File: config.mk
export PLATFORM = ihp-sg13g2
export DESIGN_NAME = pipe_stage_skid
export DESIGN_NICKNAME = d
export VERILOG_FILES = /design/src/rtl/pipe_pkg.sv /design/src/rtl/pipe_stage_skid.sv
export SDC_FILE = /design/constraint.sdc
export NUM_CORES = 1
export LEC_CHECK = 0
export ABC_AREA = 1
export BUFFER_PORTS_ARGS = -buffer_cell sg13g2_buf_1
export CAP_MARGIN = 10
export CORE_MARGIN = 20
export CORE_UTILIZATION = 35
export CTS_CLUSTER_DIAMETER = 40
export DETAILED_ROUTE_END_ITERATION = 8
export PLACE_DENSITY = 0.58
export REMOVE_ABC_BUFFERS = 1
export SYNTH_ARGS = -nofsm -noshare
export SYNTH_HDL_FRONTEND = slang
export SYNTH_SLANG_ARGS = --single-unit
File: constraint.sdc
create_clock -name clk -period 4.3 [get_ports clk]
set_clock_uncertainty 0.2 [all_clocks]
set_input_delay 0.43 -clock clk [delete_from_list [all_inputs] [get_ports clk]]
set_output_delay 0.43 -clock clk [all_outputs]
set_load 0.05 [all_outputs]
File: src/rtl/pipe_pkg.sv
// ============================================================================
//  Module      : pipe_pkg
//  Description : Shared widths, field offsets and packed layouts for the
//                EX/MEM inter-stage payload carried by pipe_stage_skid.
//  Revision    : 1.0  initial release
// ============================================================================
`default_nettype none

package pipe_pkg;

   localparam int EX_MEM_CTRL_W = 7;
   localparam int EX_MEM_DATA_W = 102;

   // Control-field bit positions (MSB first: MemtoReg[1:0],Jump,Branch,MemRead,MemWrite,RegWrite)
   localparam int CTRL_REGWRITE     = 0;
   localparam int CTRL_MEMWRITE     = 1;
   localparam int CTRL_MEMREAD      = 2;
   localparam int CTRL_BRANCH       = 3;
   localparam int CTRL_JUMP         = 4;
   localparam int CTRL_MEMTOREG_LSB = 5;
   localparam int CTRL_MEMTOREG_MSB = 6;

   // Data-field offsets (MSB first: PC_beq, alu_result, ReadData2, zero, WriteReg)
   localparam int DATA_WORD_W       = 32;
   localparam int DATA_WRITEREG_LSB = 0;
   localparam int DATA_WRITEREG_W   = 5;
   localparam int DATA_ZERO_BIT     = 5;
   localparam int DATA_RD2_LSB      = 6;
   localparam int DATA_ALU_LSB      = 38;
   localparam int DATA_PCBEQ_LSB    = 70;

   typedef struct packed {
      logic [1:0] mem_to_reg;
      logic       jump;
      logic       branch;
      logic       mem_read;
      logic       mem_write;
      logic       reg_write;
   } ex_mem_ctrl_t;

   typedef struct packed {
      logic [31:0] pc_beq;
      logic [31:0] alu_result;
      logic [31:0] read_data2;
      logic        zero;
      logic [4:0]  write_reg;
   } ex_mem_data_t;

   function automatic ex_mem_ctrl_t unpack_ctrl(input logic [EX_MEM_CTRL_W-1:0] v);
      return ex_mem_ctrl_t'(v);
   endfunction

   function automatic ex_mem_data_t unpack_data(input logic [EX_MEM_DATA_W-1:0] v);
      return ex_mem_data_t'(v);
   endfunction

endpackage

`default_nettype wire

File: src/rtl/pipe_stage_skid.sv
// ============================================================================
//  Module      : pipe_stage_skid
//  Description : Inter-stage pipeline register with valid/ready handshake and
//                a one-entry skid buffer behind the output register. in_ready
//                is registered so upstream stall logic never sees out_ready
//                combinationally. Supports flush and bubble insertion.
//  Revision    : 1.0  initial release
// ============================================================================
`default_nettype none

module pipe_stage_skid
   import pipe_pkg::*;
#(
   parameter int CTRL_W   = EX_MEM_CTRL_W,
   parameter int DATA_W   = EX_MEM_DATA_W,
   parameter bit CLR_DATA = 1'b0
) (
   input  logic              clk,
   input  logic              reset,
   input  logic              flush,
   input  logic              in_valid,
   output logic              in_ready,
   input  logic [CTRL_W-1:0] in_ctrl,
   input  logic [DATA_W-1:0] in_data,
   output logic              out_valid,
   input  logic              out_ready,
   output logic [CTRL_W-1:0] out_ctrl,
   output logic [DATA_W-1:0] out_data,
   output logic [1:0]        occupancy
);

   logic              out_valid_q,  out_valid_d;
   logic [CTRL_W-1:0] out_ctrl_q,   out_ctrl_d;
   logic [DATA_W-1:0] out_data_q,   out_data_d;
   logic              skid_valid_q, skid_valid_d;
   logic [CTRL_W-1:0] skid_ctrl_q,  skid_ctrl_d;
   logic [DATA_W-1:0] skid_data_q,  skid_data_d;
   logic              in_ready_q,   in_ready_d;

   logic w_accept;
   logic w_drain;

   assign w_accept = in_valid & in_ready_q;
   assign w_drain  = out_valid_q & out_ready;

   // Next-state selection: flush, then refill of an empty/draining output, then skid capture.
   always_comb begin
      out_valid_d  = out_valid_q;
      out_ctrl_d   = out_ctrl_q;
      out_data_d   = out_data_q;
      skid_valid_d = skid_valid_q;
      skid_ctrl_d  = skid_ctrl_q;
      skid_data_d  = skid_data_q;

      if (flush) begin
         // The entry offered this cycle is dropped; both slots become bubbles.
         out_valid_d  = 1'b0;
         out_ctrl_d   = '0;
         skid_valid_d = 1'b0;
         skid_ctrl_d  = '0;
         if (CLR_DATA) begin
            out_data_d  = '0;
            skid_data_d = '0;
         end
      end else if (!out_valid_q || w_drain) begin
         if (skid_valid_q) begin
            // Older skid entry always leaves first to keep FIFO order.
            out_valid_d  = 1'b1;
            out_ctrl_d   = skid_ctrl_q;
            out_data_d   = skid_data_q;
            skid_valid_d = w_accept;
            if (w_accept) begin
               skid_ctrl_d = in_ctrl;
               skid_data_d = in_data;
            end
         end else if (w_accept) begin
            out_valid_d = 1'b1;
            out_ctrl_d  = in_ctrl;
            out_data_d  = in_data;
         end else begin
            // Bubble: control is zeroed so no stray RegWrite/MemWrite downstream.
            out_valid_d = 1'b0;
            out_ctrl_d  = '0;
         end
      end else if (w_accept) begin
         skid_valid_d = 1'b1;
         skid_ctrl_d  = in_ctrl;
         skid_data_d  = in_data;
      end

      in_ready_d = ~skid_valid_d;
   end

   // Output/skid registers and registered ready, cleared asynchronously.
   always_ff @(posedge clk or posedge reset) begin
      if (reset) begin
         out_valid_q  <= 1'b0;
         out_ctrl_q   <= '0;
         out_data_q   <= '0;
         skid_valid_q <= 1'b0;
         skid_ctrl_q  <= '0;
         skid_data_q  <= '0;
         in_ready_q   <= 1'b1;
      end else begin
         out_valid_q  <= out_valid_d;
         out_ctrl_q   <= out_ctrl_d;
         out_data_q   <= out_data_d;
         skid_valid_q <= skid_valid_d;
         skid_ctrl_q  <= skid_ctrl_d;
         skid_data_q  <= skid_data_d;
         in_ready_q   <= in_ready_d;
      end
   end

   assign in_ready  = in_ready_q;
   assign out_valid = out_valid_q;
   assign out_ctrl  = out_ctrl_q;
   assign out_data  = out_data_q;
   assign occupancy = {1'b0, out_valid_q} + {1'b0, skid_valid_q};

endmodule

`default_nettype wire

# Word-level counts from Yosys, hierarchy flattened

Index checks and enable logic that the tools add are counted.

Bits in registers: 221
Bits of input ports: 114
Output and inout port bits: 113
Logic and storage cells: 41

Add/sub/neg operators: 1
Equal/unequal tests: 2
Muxes and demuxes: 21
Bitwise logic cells: 4
Reductions and logical operators: 6

Operators with widths:

| kind                                   | count |
|---|---|
| 102-bit two-way mux                    | 5 |
| 7-bit two-way mux                      | 8 |
| 1-bit two-way mux                      | 8 |
| 2-bit nonzero test                     | 2 |
| 3-bit != test (second input constant)  | 1 |
| 3-bit AND reduction                    | 1 |
| 1-bit by 1-bit adder with 2-bit output | 1 |
| 1-bit bitwise AND                      | 2 |
| 2-bit != test (second input constant)  | 1 |
| 1-bit inverter                         | 2 |
| 2-bit AND reduction                    | 1 |
| 1-bit zero test                        | 1 |
| 1-bit logical OR                       | 1 |

# Depth between registers and ports, before layout

Gate-level depths: netlist of run 1.

Depth in word-level cells: 5
Gate-level depth with buffers: 9
Depth with buffers taken out: 6

# Worst setup path before layout of run 1

No wires, ideal clock.

Path type: register to output
From: reg skid_valid_q
To: out occupancy[0]
Arrival: 0.857 ns
Required time: 3.670 ns
Setup slack: 2.813 ns
Stages on the path, launching flop included: 5
Path buffers: 3
Cells stage by stage: dfrbpq_1 -> buf_8 -> buf_4 -> buf_2 -> xor2_1

Word-level cells in the longest chain between the ends: 1

Ends and longest elaborated chain:

| item                                   | line                   | RTL |
|---|---|---|
| start, declared                        | pipe_stage_skid.sv:35  | `logic skid_valid_q, skid_valid_d;` |
| start signal, assigned                 | pipe_stage_skid.sv:108 | `skid_valid_q <= skid_valid_d;` |
| 1-bit by 1-bit adder with 2-bit output | pipe_stage_skid.sv:119 | `assign occupancy = {1'b0, out_valid_q} + {1'b0, skid_valid_q};` |
| end, declared                          | pipe_stage_skid.sv:29  | `output logic [1:0] occupancy` |

Every way passes these cells.

# Worst setup path after layout of run 1

From: reg skid_valid_q
To: reg out_data_q[90], in the netlist out_data[90]

Word-level cells in the longest chain between the ends: 2
Elaborated cells on any way between the ends: 3
Classes of those cells: mux: 1; reduce/logical: 2

Ends and longest elaborated chain:

| item                                 | line                   | RTL |
|---|---|---|
| 2-bit nonzero test (no source line)  | n/a                    |  |
| 3-bit AND reduction (no source line) | n/a                    |  |
| end signal, assigned                 | pipe_stage_skid.sv:107 | `out_data_q <= out_data_d;` |
| end, declared                        | pipe_stage_skid.sv:34  | `logic [DATA_W-1:0] out_data_q, out_data_d;` |

Several ways; a longest one is shown, not always the timed one.
A chain may end at the register's enable or synchronous reset.

==> summary by stage, run 1 <==
Run status
The run finished with clean final reports.

Power
The static leakage is between 2 and 2.5 µW. Sequential cells burn 45.0% of the power. The internal portion of total power is roughly 6200 µW. The share of total power dissipated in the clock network is between 40% and 50%. The switching share of power is a little over a fifth. The share of power burned in combinational logic is roughly 11%.

The highest ir drop seen on vdd is roughly 6.8 mV. The total power divided by cell area is a little over 300 nW/µm². In this run the power spent charging and discharging nets is roughly 1700 µW.

Clocking
The source-to-sink clock delay at the later pin of the worst-skew pair is 0.33 ns. The number of levels in the clock H-tree is 3. In this run, post-CTS repair resized a total of 0 instances.

The hold-fix buffer count after cts is 0. Post-CTS timing repair inserted 0 buffers for setup. The number of buffers on the longest clock path is 3. The tree built by TritonCTS fans out to 221 sinks. The clock edge transition at the registers on the reported setup and hold paths is 0.02 ns. The number of buffers added by the clock tree synthesis step is between 60 and 70. The clock tree root buffer cell is buf_8. The TritonCTS clock tree is built.

Setup path
The critical register-to-register path endpoint is out_data[90]. Setup slack on the worst reg-to-reg path comes out at 2.17 ns. The data required time at the worst endpoint is 4.31 ns. STA classifies the critical path endpoint as a register.

The start of the worst register-to-register path is skid_valid_q. The largest fanout on the critical path is 8. The setup path with the least slack is of type reg -> reg. The critical path startpoint category is a register.

The data arrival at the endpoint of the critical path is about 2.1 ns. Counting cells, the worst reg-to-reg path comes to 11.

Timing
For this run, the top clock speed supported by timing is ~470 MHz. The number of max-fanout violations in the final report came to 0. The remaining max-slew budget at the tightest pin is 87.0%. The final hold violation count came to 0. The share of the cycle needed by the critical path after routing is 49.6%. The final critical-path required period is approximately 2.1 ns. The actual slew at the worst max-slew pin is 0.326 ns. Across all hold checks on the routed design, the worst slack comes to roughly 0.082 ns. The aggregate negative setup slack is 0 ns. Setup violations remaining at the end of the flow were counted as 0. The number of max-slew violations in the final report is 0.

Setup repair after global routing left no endpoint under its margin.

Worst hold path
The startpoint identified for the worst hold timing path is in_data[34]. The worst hold path belongs to the class in -> reg. The worst hold path terminates at skid_data_q[34]. The number of cells traversed by the worst hold path is 3.

Finish
The layout has 3,390 filler cells. The multi-input combinational cells in the finished layout cover a total of 7270 µm². Leaving out fill and tap cells, the most frequent cell in the layout is nand2_1. Registers take around 11,000 µm². The number of diodes added for antenna fixing is 0. Cells fill ~45% of the core in the end. Excluding fillers, the count of instances in the completed layout stands at ~1,700.

After the last flow step, the layout net total stands at 1,819. The top cell types in the final layout, fill and taps aside, are nand2_1 (541), buf_1 (412), dfrbpq_1 (221), inv_1 (123), nand3_1 (119). The fraction of final layout cells with drive strength greater than 1 is between 6 and 7%.

The area growth from synthesis to layout is 26.3%.

Detailed routing
The detailed router finished its first iteration with around 340 violations. The total vias in the final route is around 9,700. The remaining routing DRC violations is 0.

Dividing the detail-routed wire length by the instance count gives ~26 µm. The routed length on Metal3 is between 20,000 and 25,000 µm. The sum of routed wire segments on Metal2 is between 20,000 and 25,000 µm. The highest layer used for signal routing is Metal4.

The antenna violation net count after detailed routing is 0. The number of vias per cell is between 5 and 6. The first detailed-routing pass ran for 4 iterations. The total length of routed Metal4 wires is between 400 and 500 µm.

Summed over all layers, the routed wires come to 45,000 µm.

Floorplanning
The die outline width is 280 µm. The number of top-level pins is 227. The die is between 200 and 300 µm tall. The area of the placeable core is 56,000 µm². The initial core utilization is 35.8%.

The design received a total of 0 well taps at floorplan. The floorplan has 62 rows. The area of the die is a little under 80,000 µm².

Place
During placement, the flow inserted port buffers numbering 226. The final weighted congestion in routability-driven placement is roughly 0.53. The HPWL after detailed placement is 36,200 µm. In this run, placement finished with an instance count of between 1,500 and 2,000.

Yosys
After synthesis, flip-flops and latches occupy between 50% and 60% of the total area. Counting distinct cell types in the post-synthesis netlist gives 16. The cell area after technology mapping is 20,100 µm².

Averaged over all synthesized cells, the footprint is 15.0 µm². Among all flip-flop cells after synthesis, the most frequent one is dfrbpq_1. For this run, the number of Yosys warnings is 1. The number of standard cells after synthesis is 1,335. The total of flip-flops plus latches after synthesis is 221.

Run
The max-capacitance violation count is 0.

Global routing
The initial antenna violation count is 0. Global routing finished with a remaining overflow of 0. The largest net degree at the start of global routing is 9. The number of global-route vias before repair is ~10,000. The first global-routing pass estimated between 60,000 and 70,000 µm of wire. The global router's overall resource usage is around 7.5%.
==> cells by family (layout without fill, tap and decap cells) <==
logic type             Yosys count  in the layout  synth area share (%)
buffers and inverters          228            642                  9.88
AND/OR/NAND/NOR                773            773                  31.1
flip-flops                     221            221                  53.9
AO/OA/AOI/OAI                  112            112                  5.09
XOR/XNOR                         1              1                0.0723
==> worst max-delay path by stage <==
stage,from,end,slack [ns],depth (start not counted)
CTS,skid_valid_q,out_data[70],2.16,11
floorplan,skid_valid_q,in_ready,-1.38,4
detailed placement,flush,out_data[66],2.12,10
global placement,flush,out_data[12],2.13,10
finish,skid_valid_q,out_data[90],2.17,11
global route,skid_valid_q,out_data[70],1.97,11
==> registers in the layout, summed over array words and instances (netlist names) <==
| name | count |
|---|---|
| skid_valid_q | 1 |
| in_ready | 1 |
| out_ctrl | 7 |
| out_data | 102 |
| skid_data_q | 102 |
| skid_ctrl_q | 7 |
| out_valid | 1 |
==> layer usage <==
layer   GRT usage [%]  up-vias
Metal4              0        0
Metal3           12.9       71
Metal5              0        -
Metal1              -     5281
Metal2           17.6     4344
==> layout make-up <==
type | instances | share of cell area [%]
Sequential cell | 221 | 42.7
Multi-Input combinational cell | 886 | 28.7
Clock buffer | 86 | 13.5
Timing Repair Buffer | 416 | 11.9
Inverter | 117 | 2.55
Clock inverter | 23 | 0.694
==> per-stage QoR <==
step           setup slack (ns)  power (µW)  area (µm²)
2_1_floorplan             -1.38        4210       18700
3_3_place_gp               2.13        4470       21800
3_5_place_dp               2.12        4480       21800
4_1_cts                    2.16        7950       25400
5_1_grt                    1.97        8160       25400
6_report                   2.17        7910       25400
==> cells in the mapped netlist, types with 2 or more instances <==
cell type / instances / share of area, %
nand2_1: 541 / 20
dfrbpq_1: 221 / 54
nand3_1: 119 / 5.4
inv_1: 114 / 3.1
o21ai_1: 111 / 5.0
nand4_1: 109 / 5.9
buf_2: 72 / 3.3
buf_8: 20 / 2.3
buf_1: 13 / 0.47
buf_4: 5 / 0.36
nand2_2: 4 / 0.22
inv_2: 2 / 0.072
==> power by group through the flow <==
stage / Combinational [µW] / Sequential [µW] / Clock (µW)
finish: 896 / 3560 / 3460
global route: 993 / 3590 / 3580
floorplan: 343 / 3870 / 0
CTS: 911 / 3560 / 3480
detailed placement: 906 / 3580 / 0
global placement: 898 / 3570 / 0
==> critical path: stages (launching register included) <==
cell      delay, ns
dfrbpq_1       0.26
buf_1          0.21
buf_1          0.21
buf_1          0.20
buf_1          0.19
buf_1          0.17
buf_1          0.14
buf_1          0.17
nand2_1        0.08
o21ai_1        0.04
nand3_1        0.10
nand2_1        0.05
(Power assumes the default switching activity.)
==> inputs of run 2 (changes only) <==
==> constraint.sdc (replaced) <==
create_clock -name clk -period 1.8 [get_ports clk]
set_clock_uncertainty 0.2 [all_clocks]
set_input_delay 0.18 -clock clk [delete_from_list [all_inputs] [get_ports clk]]
set_output_delay 0.18 -clock clk [all_outputs]
set_load 0.05 [all_outputs]
==> run 2 against run 1 <==
Global-route usage is 0.28 points higher. Power is 140% higher. Final area is 8.2% higher. Final cell count is 7.7% higher. Die area stayed put. Sequential share of layout area is 3.2 points lower. Routed wire length is 4.6% higher. Critical endpoint is now skid_ctrl_q[3]. Largest power group unchanged.
==> summary by stage, run 2 (synthesis gave the netlist of run 1 again) <==
Finish
The count of filler cells inserted in the layout is 3,303 (-2.6%). The number of diodes added for antenna fixing is 0 (unchanged). The fraction of final layout cells with drive strength greater than 1 is 8.18% (+1.8 points). In the layout the commonest cells are nand2_1 (541), buf_1 (397), dfrbpq_1 (221), inv_1 (119), nand3_1 (119). The area growth from synthesis to layout is 36.7%. The final core area utilization is 49.0% (+3.7 points). The count of nets after finishing is 1,955 (+7.5%).

The library cell used most frequently in the layout, excluding fill and tap cells, is nand2_1.

Clocking
The count of clock tree sinks is 221 (unchanged). TritonCTS built the clock tree. The number of levels in the clock H-tree came to 3 (unchanged). The number of buffers added by the clock tree synthesis step is 63 (unchanged). The source-to-sink clock delay at the later pin of the worst-skew pair is 0.33 ns (about the same). In this run the clock root is driven by a buf_8. The clock edge transition at the registers on the reported setup and hold paths was 0.02 ns (about the same). The number of buffers on the longest clock path is 3 (unchanged).

Global routing
The initial antenna violation count is 0 (unchanged). The number of global-route vias before repair is 10,700 (+4.7%). The largest net degree at the start of global routing is 9 (unchanged). The total grt overflow came to 0 (unchanged). The global router's overall resource usage was 7.78% (+0.28 points). The global-route wire length before repair was 72,400 µm (+4.0%).

Floorplanning
The standard-cell row count is 62 (unchanged). The tapcell count is 0 (unchanged). The height of the die is 280 µm (unchanged). The area of the placeable core is 56,000 µm² (unchanged).

The die outline width is 280 µm (unchanged). The area of the die was 78,100 µm² (unchanged). The number of top-level pins is 227 (unchanged). The initial core utilization came to 35.8% (unchanged).

Place
The detailed-placement wirelength estimate is 36,100 µm (-0.15%). The count of port buffers added during placement was 226 (unchanged). The final weighted congestion in routability-driven placement is 0.526 (-1.0%).

Power
The share of power burned in combinational logic is 12.5% (+1.2 points). The power spent charging and discharging nets is 4130 µW (+140%). The relative contribution of sequential cells to total power is 45.5% (+0.5 points). The switching share of power is 22.1% (+0.37 points). The highest ir drop seen on vdd was 13.4 mV (+97%). The internal portion of total power is 14,500 µW (+130%). The share of total power in the clock network came to 42.0% (-1.7 points).

The static leakage came to 1.98 µW (-4.8%). The total power divided by cell area is 680 nW/µm² (+120%).

Detailed routing
The sum of routed wire length over all layers came to 47,100 µm (+4.6%). The highest layer used for signal routing is Metal4. The total vias in the final route is 10,100 (+4.5%). The remaining routing DRC violations is 0 (unchanged). The iteration-0 DRC count of the detailed router is 310 (-9.4%). The sum of routed wire segments on Metal2 is 25,100 µm (+8.0%).

The wire length per cell is 25.0 µm (-2.8%). The total length of routed Metal4 wires is 77 µm (-83%). The number of vias per cell is 5.38 (-2.9%). The routed length on Metal3 came to 21,900 µm (+2.8%). The length of the first detailed-routing pass in iterations is 4 (unchanged).

The antenna violation net count after detailed routing came to 0 (unchanged).

Timing
The share of the cycle needed by the critical path after routing is 89.6%. The aggregate negative setup slack is 0 ns (unchanged). The number of max-slew violations in the final report is 0 (unchanged).

The final count of negative-setup-slack endpoints is 0 (unchanged). The actual slew at the worst max-slew pin is 0.447 ns (+0.121 ns). The remaining max-slew budget at the tightest pin came to 82.2% (-4.8 points). The maximum clock frequency is a little over 600 MHz. The number of max-fanout violations in the final report is 0 (unchanged). The final hold violation count is 0 (unchanged).

Counting I/O delays and the setup requirement, the final critical path takes around 1.6 ns. Setup repair after global routing left no endpoint under its margin.

Run status
The run finished with clean final reports.

Setup path
The largest fanout on the critical path is 8 (unchanged). The data required time at the worst endpoint came to 1.80 ns (-2.51 ns). The delay of the slowest cell on the worst path is 0.37 ns (+0.11 ns). The total buffers and inverters traversed by the critical path is 7 (unchanged). The data arrival at the endpoint of the critical path is 1.61 ns (-0.53 ns). The critical path goes through dlygate4sd3_1 > buf_1 > inv_1 > buf_4 > buf_1 > buf_1 > buf_1 > nand4_1 > nand2_1. The slowest stage of the critical path is the dlygate4sd3_1 cell.

The classification of the worst setup path is in -> reg. Among cell families on the critical path, the largest total delay comes from buffers and inverters. The endpoint class of the critical path is a register. The cell that appears most often on the critical path is buf_1. The worst setup path is launched from an input port.

Run
The max-capacitance violation count came to 0 (unchanged).

Worst hold path
The class of the tightest hold or removal check is in -> reg.
==> run 2: cell types whose count changed in the layout (fill, tap and decap cells not counted) <==
cell           change
dlygate4sd3_1    +111
buf_2             +22
buf_1             -15
buf_8             +10
inv_2              +6
buf_4              +5
buf_16             -4
inv_1              -4
inv_4              +3
==> run 2: layout make-up <==
cell class,count,area (µm²),share of cell area [%]
clock buffers,79,3170,11.5
repair buffers,552,5310,19.3
inverters,117,646,2.35
clock inverters,28,230,0.839
flip-flops and latches,221,10800,39.4
multi-input cells,886,7270,26.5
==> run 2: tightest hold or removal path: stages <==
cell     delay (ns)
buf_1          0.06
nand2_2        0.06
inv_2          0.09
nand4_1        0.07
nand2_1        0.04
==> run 2: metal layers <==
layer | vias to the layer above | GRT usage [%]
Metal3 | 28 | 13.3
Metal1 | 5560 | -
Metal4 | 0 | 0
Metal5 | - | 0
Metal2 | 4543 | 18.3
==> run 2: metrics by stage <==
| stage | cells | total power [µW] | setup WS, ns | hold slack (ns) | area [µm²] |
|---|---|---|---|---|---|
| after floorplan | 1224 | 10100 | -3.88 | 0.0657 | 18700 |
| after global placement | 1665 | 10700 | 0.198 | 0.0753 | 22200 |
| after detailed placement | 1665 | 10800 | 0.180 | 0.0771 | 22200 |
| after CTS | 1883 | 18800 | 0.167 | 0.0140 | 27500 |
| after global routing | 1883 | 19300 | 0.0520 | 0.0294 | 27500 |
| final | 1883 | 18700 | 0.187 | 0.0270 | 27500 |
==> run 2: power groups by stage <==
stage                     Combinational, µW  Sequential [µW]  Clock, µW
final                                  2340             8490       7850
after global routing                   2580             8580       8130
after CTS                              2370             8500       7910
after detailed placement               2210             8540          0
after global placement                 2190             8520          0
after floorplan                         820             9250          0
==> run 2: what timing repair did <==
| item | CTS | global route |
|---|---|---|
| gates resized for setup | 0 | 0 |
| hold buffers | 111 | 0 |
| hold endpoints to repair | 219 | 0 |
| setup buffers | 0 | 0 |
==> run 2: path summary, 6_finish.rpt <==
path / to / start / slack (ns) / cells past startpoint
setup / recovery: skid_ctrl_q[3] / flush / 0.19 / 9
hold / removal: skid_data_q[58] / in_valid / 0.03 / 5
setup reg to reg: out_data[68] / skid_valid_q / 0.22 / 7
hold reg to reg: skid_data_q[54] / skid_data_q[54] / 0.08 / 2
max in group asynchronous: out_data[15] / reset / 0.49 / 6
min in group asynchronous: out_data[17] / reset / 0.40 / 4
==> inputs of run 3 (changes only) <==
--- a/config.mk
+++ b/config.mk
@@ -10,10 +10,13 @@
 export CAP_MARGIN = 10
 export CORE_MARGIN = 20
 export CORE_UTILIZATION = 35
+export CTS_BUF_LIST = sg13g2_buf_16
 export CTS_CLUSTER_DIAMETER = 40
 export DETAILED_ROUTE_END_ITERATION = 8
 export PLACE_DENSITY = 0.58
 export REMOVE_ABC_BUFFERS = 1
+export SKIP_CTS_REPAIR_TIMING = 1
+export SLEW_MARGIN = 10
 export SYNTH_ARGS = -nofsm -noshare
 export SYNTH_HDL_FRONTEND = slang
 export SYNTH_SLANG_ARGS = --single-unit
==> run 3 against run 2 <==
Critical path depth down 2. Clock power up 2%. Power up 0.62%. Sequential share of layout area down 0.052 points. Die area unchanged. Critical path type is now reg -> reg. Largest power group unchanged. Highest routed layer is now Metal5.
==> summary by stage, run 3 (synthesis gave the netlist of run 1 again) <==
Detailed routing
The antenna violation net count after detailed routing is 0 (unchanged). The total vias in the final route came to 10,100 (-0.069%). The number of vias per cell came to 5.38 (about the same). The wire length per cell is 25.0 µm (about the same). The sum of routed wire length over all layers came to 47,000 µm (-0.11%). The iteration-0 DRC count of the detailed router came to 353 (+14%). The remaining routing DRC violations is 0 (unchanged). The length of the first detailed-routing pass in iterations is 4 (unchanged).

Timing
The number of max-slew violations in the final report came to 0 (unchanged). The final critical-path required period is 1.57 ns (-0.0433 ns). The post-layout worst setup margin was 0.230 ns (+0.0433 ns). Setup repair after global routing left no endpoint under its margin. The remaining max-slew budget at the tightest pin is 82.2% (about the same). The final hold violation count was 0 (unchanged). The hold slack is 0.0434 ns (+0.0164 ns). The share of the cycle needed by the critical path after routing is 87.2% (-2.4 points). The maximum clock frequency was 637 MHz (+2.8%). The actual slew at the worst max-slew pin was 0.447 ns (-0.0000684 ns). The final count of negative-setup-slack endpoints is 0 (unchanged). The number of max-fanout violations in the final report was 0 (unchanged).

Finish
The fraction of final layout cells with drive strength greater than 1 is 8.19% (+0.0087 points). The layout overhead on the synthesized area is 36.9%. The library cells used most frequently in the layout, excluding fill and tap cells, are nand2_1 (541), buf_1 (397), dfrbpq_1 (221), inv_1 (119), nand3_1 (119). The count of filler cells inserted in the layout is 3,307 (+0.12%).

Leaving out fill and tap cells, the most frequent cell in the layout is nand2_1. The number of diodes added for antenna fixing is 0 (unchanged). The count of nets after finishing is 1,953 (-0.10%). The final core area utilization is 49.1% (+0.065 points).

Clocking
The source-to-sink clock delay at the later pin of the worst-skew pair is 0.27 ns (-0.06 ns). The clock tree root buffer cell is buf_16. The number of levels in the clock H-tree is 3 (unchanged).

The number of buffers added by the clock tree synthesis step is 63 (unchanged). The count of clock tree sinks is 221 (unchanged). The clock edge transition at the registers on the reported setup and hold paths is 0.02 ns (about the same).

The number of buffers on the longest clock path is 3 (unchanged). TritonCTS built the clock tree.

Setup path
The data required time at the worst endpoint came to 1.75 ns (-0.05 ns). The classification of the worst setup path is reg -> reg. The critical path startpoint category is a register.

The start of the worst register-to-register path is skid_valid_q. The largest fanout on the critical path is 8 (unchanged). The top cell family by delay on the critical path is simple AND/OR/NAND/NOR gates. The data arrival at the endpoint of the critical path is 1.52 ns (-0.09 ns). The total buffers and inverters traversed by the critical path is 3 (-4). Among all stages on the critical path, the largest delay is contributed by nand3_1. The most numerous cell type found on the critical path is nand2_1. STA classifies the critical path endpoint as a register. The number of cell instances on the worst register-to-register path is 7 (unchanged). Walking the worst path, the cells encountered are inv_4 > nand2_1 > nand3_1 > buf_4 > buf_2 > nand2_1 > nand2_1. The worst register-to-register path ends at out_data[68]. The delay of the slowest cell on the worst path is 0.36 ns (about the same). The worst reg-to-reg setup slack is 0.23 ns (about the same).

Floorplanning
The die outline width is 280 µm (unchanged). The standard-cell row count is 62 (unchanged). The number of top-level pins is 227 (unchanged). The initial core utilization came to 35.8% (unchanged).

The height of the die is 280 µm (unchanged). The area of the die came to 78,100 µm² (unchanged). The tapcell count was 0 (unchanged). The area of the placeable core is 56,000 µm² (unchanged).

Global routing
The initial antenna violation count is 0 (unchanged). The total grt overflow is 0 (unchanged). The global-route wire length before repair is 70,000 µm (-3.4%). The largest net degree at the start of global routing is 9 (unchanged). The number of global-route vias before repair was 10,300 (-4.2%). The global router's overall resource usage came to 7.58% (-0.20 points).

Power
The share of power burned in combinational logic is 12.4% (about the same). The power after layout was 18,800 µW (+0.62%). The relative contribution of sequential cells to total power is 45.2% (-0.3 points). The highest ir drop seen on vdd came to 21.1 mV (+57%).

The internal portion of total power is 14,600 µW (+0.28%). The share of total power in the clock network was 42.4% (+0.4 points). The static leakage is 1.97 µW (-0.17%). The switching share of power is 22.4% (+0.26 points).

The power spent charging and discharging nets came to 4210 µW (+1.8%). The total power divided by cell area came to 684 nW/µm² (+0.49%).

Place
The count of port buffers added during placement is 226 (unchanged). The minimum setup slack after placement is 0.180 ns (unchanged). The detailed-placement wirelength estimate is 36,100 µm (unchanged).

The final weighted congestion in routability-driven placement is 0.526 (unchanged).

Run
The max-capacitance violation count is 0 (unchanged).

Worst hold path
In this run the worst hold path is classified as in -> async.

Run status
The run finished with clean final reports.
## run 3: layout make-up
cell class                 instances  area [µm²]  share of cell area [%]
clock buffer                      69        3130                    11.4
clock inverter                    38         339                    1.23
inverter                         117         646                    2.35
multi-input combinational        886        7270                    26.5
sequential                       221       10800                    39.4
timing repair buffer             550        5280                    19.2
## run 3: power by group through the flow
stage | Clock [µW] | Combinational [µW] | Sequential [µW]
2_1_floorplan | 0 | 820 | 9250
6_report | 7970 | 2340 | 8490
3_5_place_dp | 0 | 2210 | 8540
4_1_cts | 8020 | 2220 | 8510
3_3_place_gp | 0 | 2190 | 8520
5_1_grt | 8250 | 2570 | 8580
## run 3: how the worst max path moves through the flow
stage / from / to / depth (start not counted)
CTS: skid_valid_q / out_data[63] / 7
global route: skid_valid_q / out_data[27] / 7
floorplan: skid_valid_q / in_ready / 4
global placement: skid_valid_q / out_data[70] / 7
detailed placement: skid_valid_q / out_data[54] / 7
finish: skid_valid_q / out_data[68] / 7
## run 3: worst reg2reg max path, stage by stage (launching register included)
cell and delay [ns]:
dfrbpq_1 0.31, inv_4 0.08, nand2_1 0.05, nand3_1 0.36, buf_4 0.22, buf_2 0.12, nand2_1 0.05, nand2_1 0.05
## run 3: routing by layer
| metal | global-route usage, % | wire length (µm) | vias to the layer above |
|---|---|---|---|
| Metal2 | 17.4 | 25000 | 4532 |
| Metal4 | 0 | 121 | 2 |
| Metal3 | 13.3 | 21900 | 34 |
| Metal1 | - | - | 5556 |
| Metal5 | 0 | 14 | - |
## run 3: metrics by stage
step | instances | area [µm²] | TNS [ns]
after floorplan | 1224 | 18700 | -1305.73
after CTS | 1772 | 25700 | 0
after detailed placement | 1665 | 22200 | 0
final | 1881 | 27500 | 0
after global placement | 1665 | 22200 | 0
after global routing | 1881 | 27500 | 0
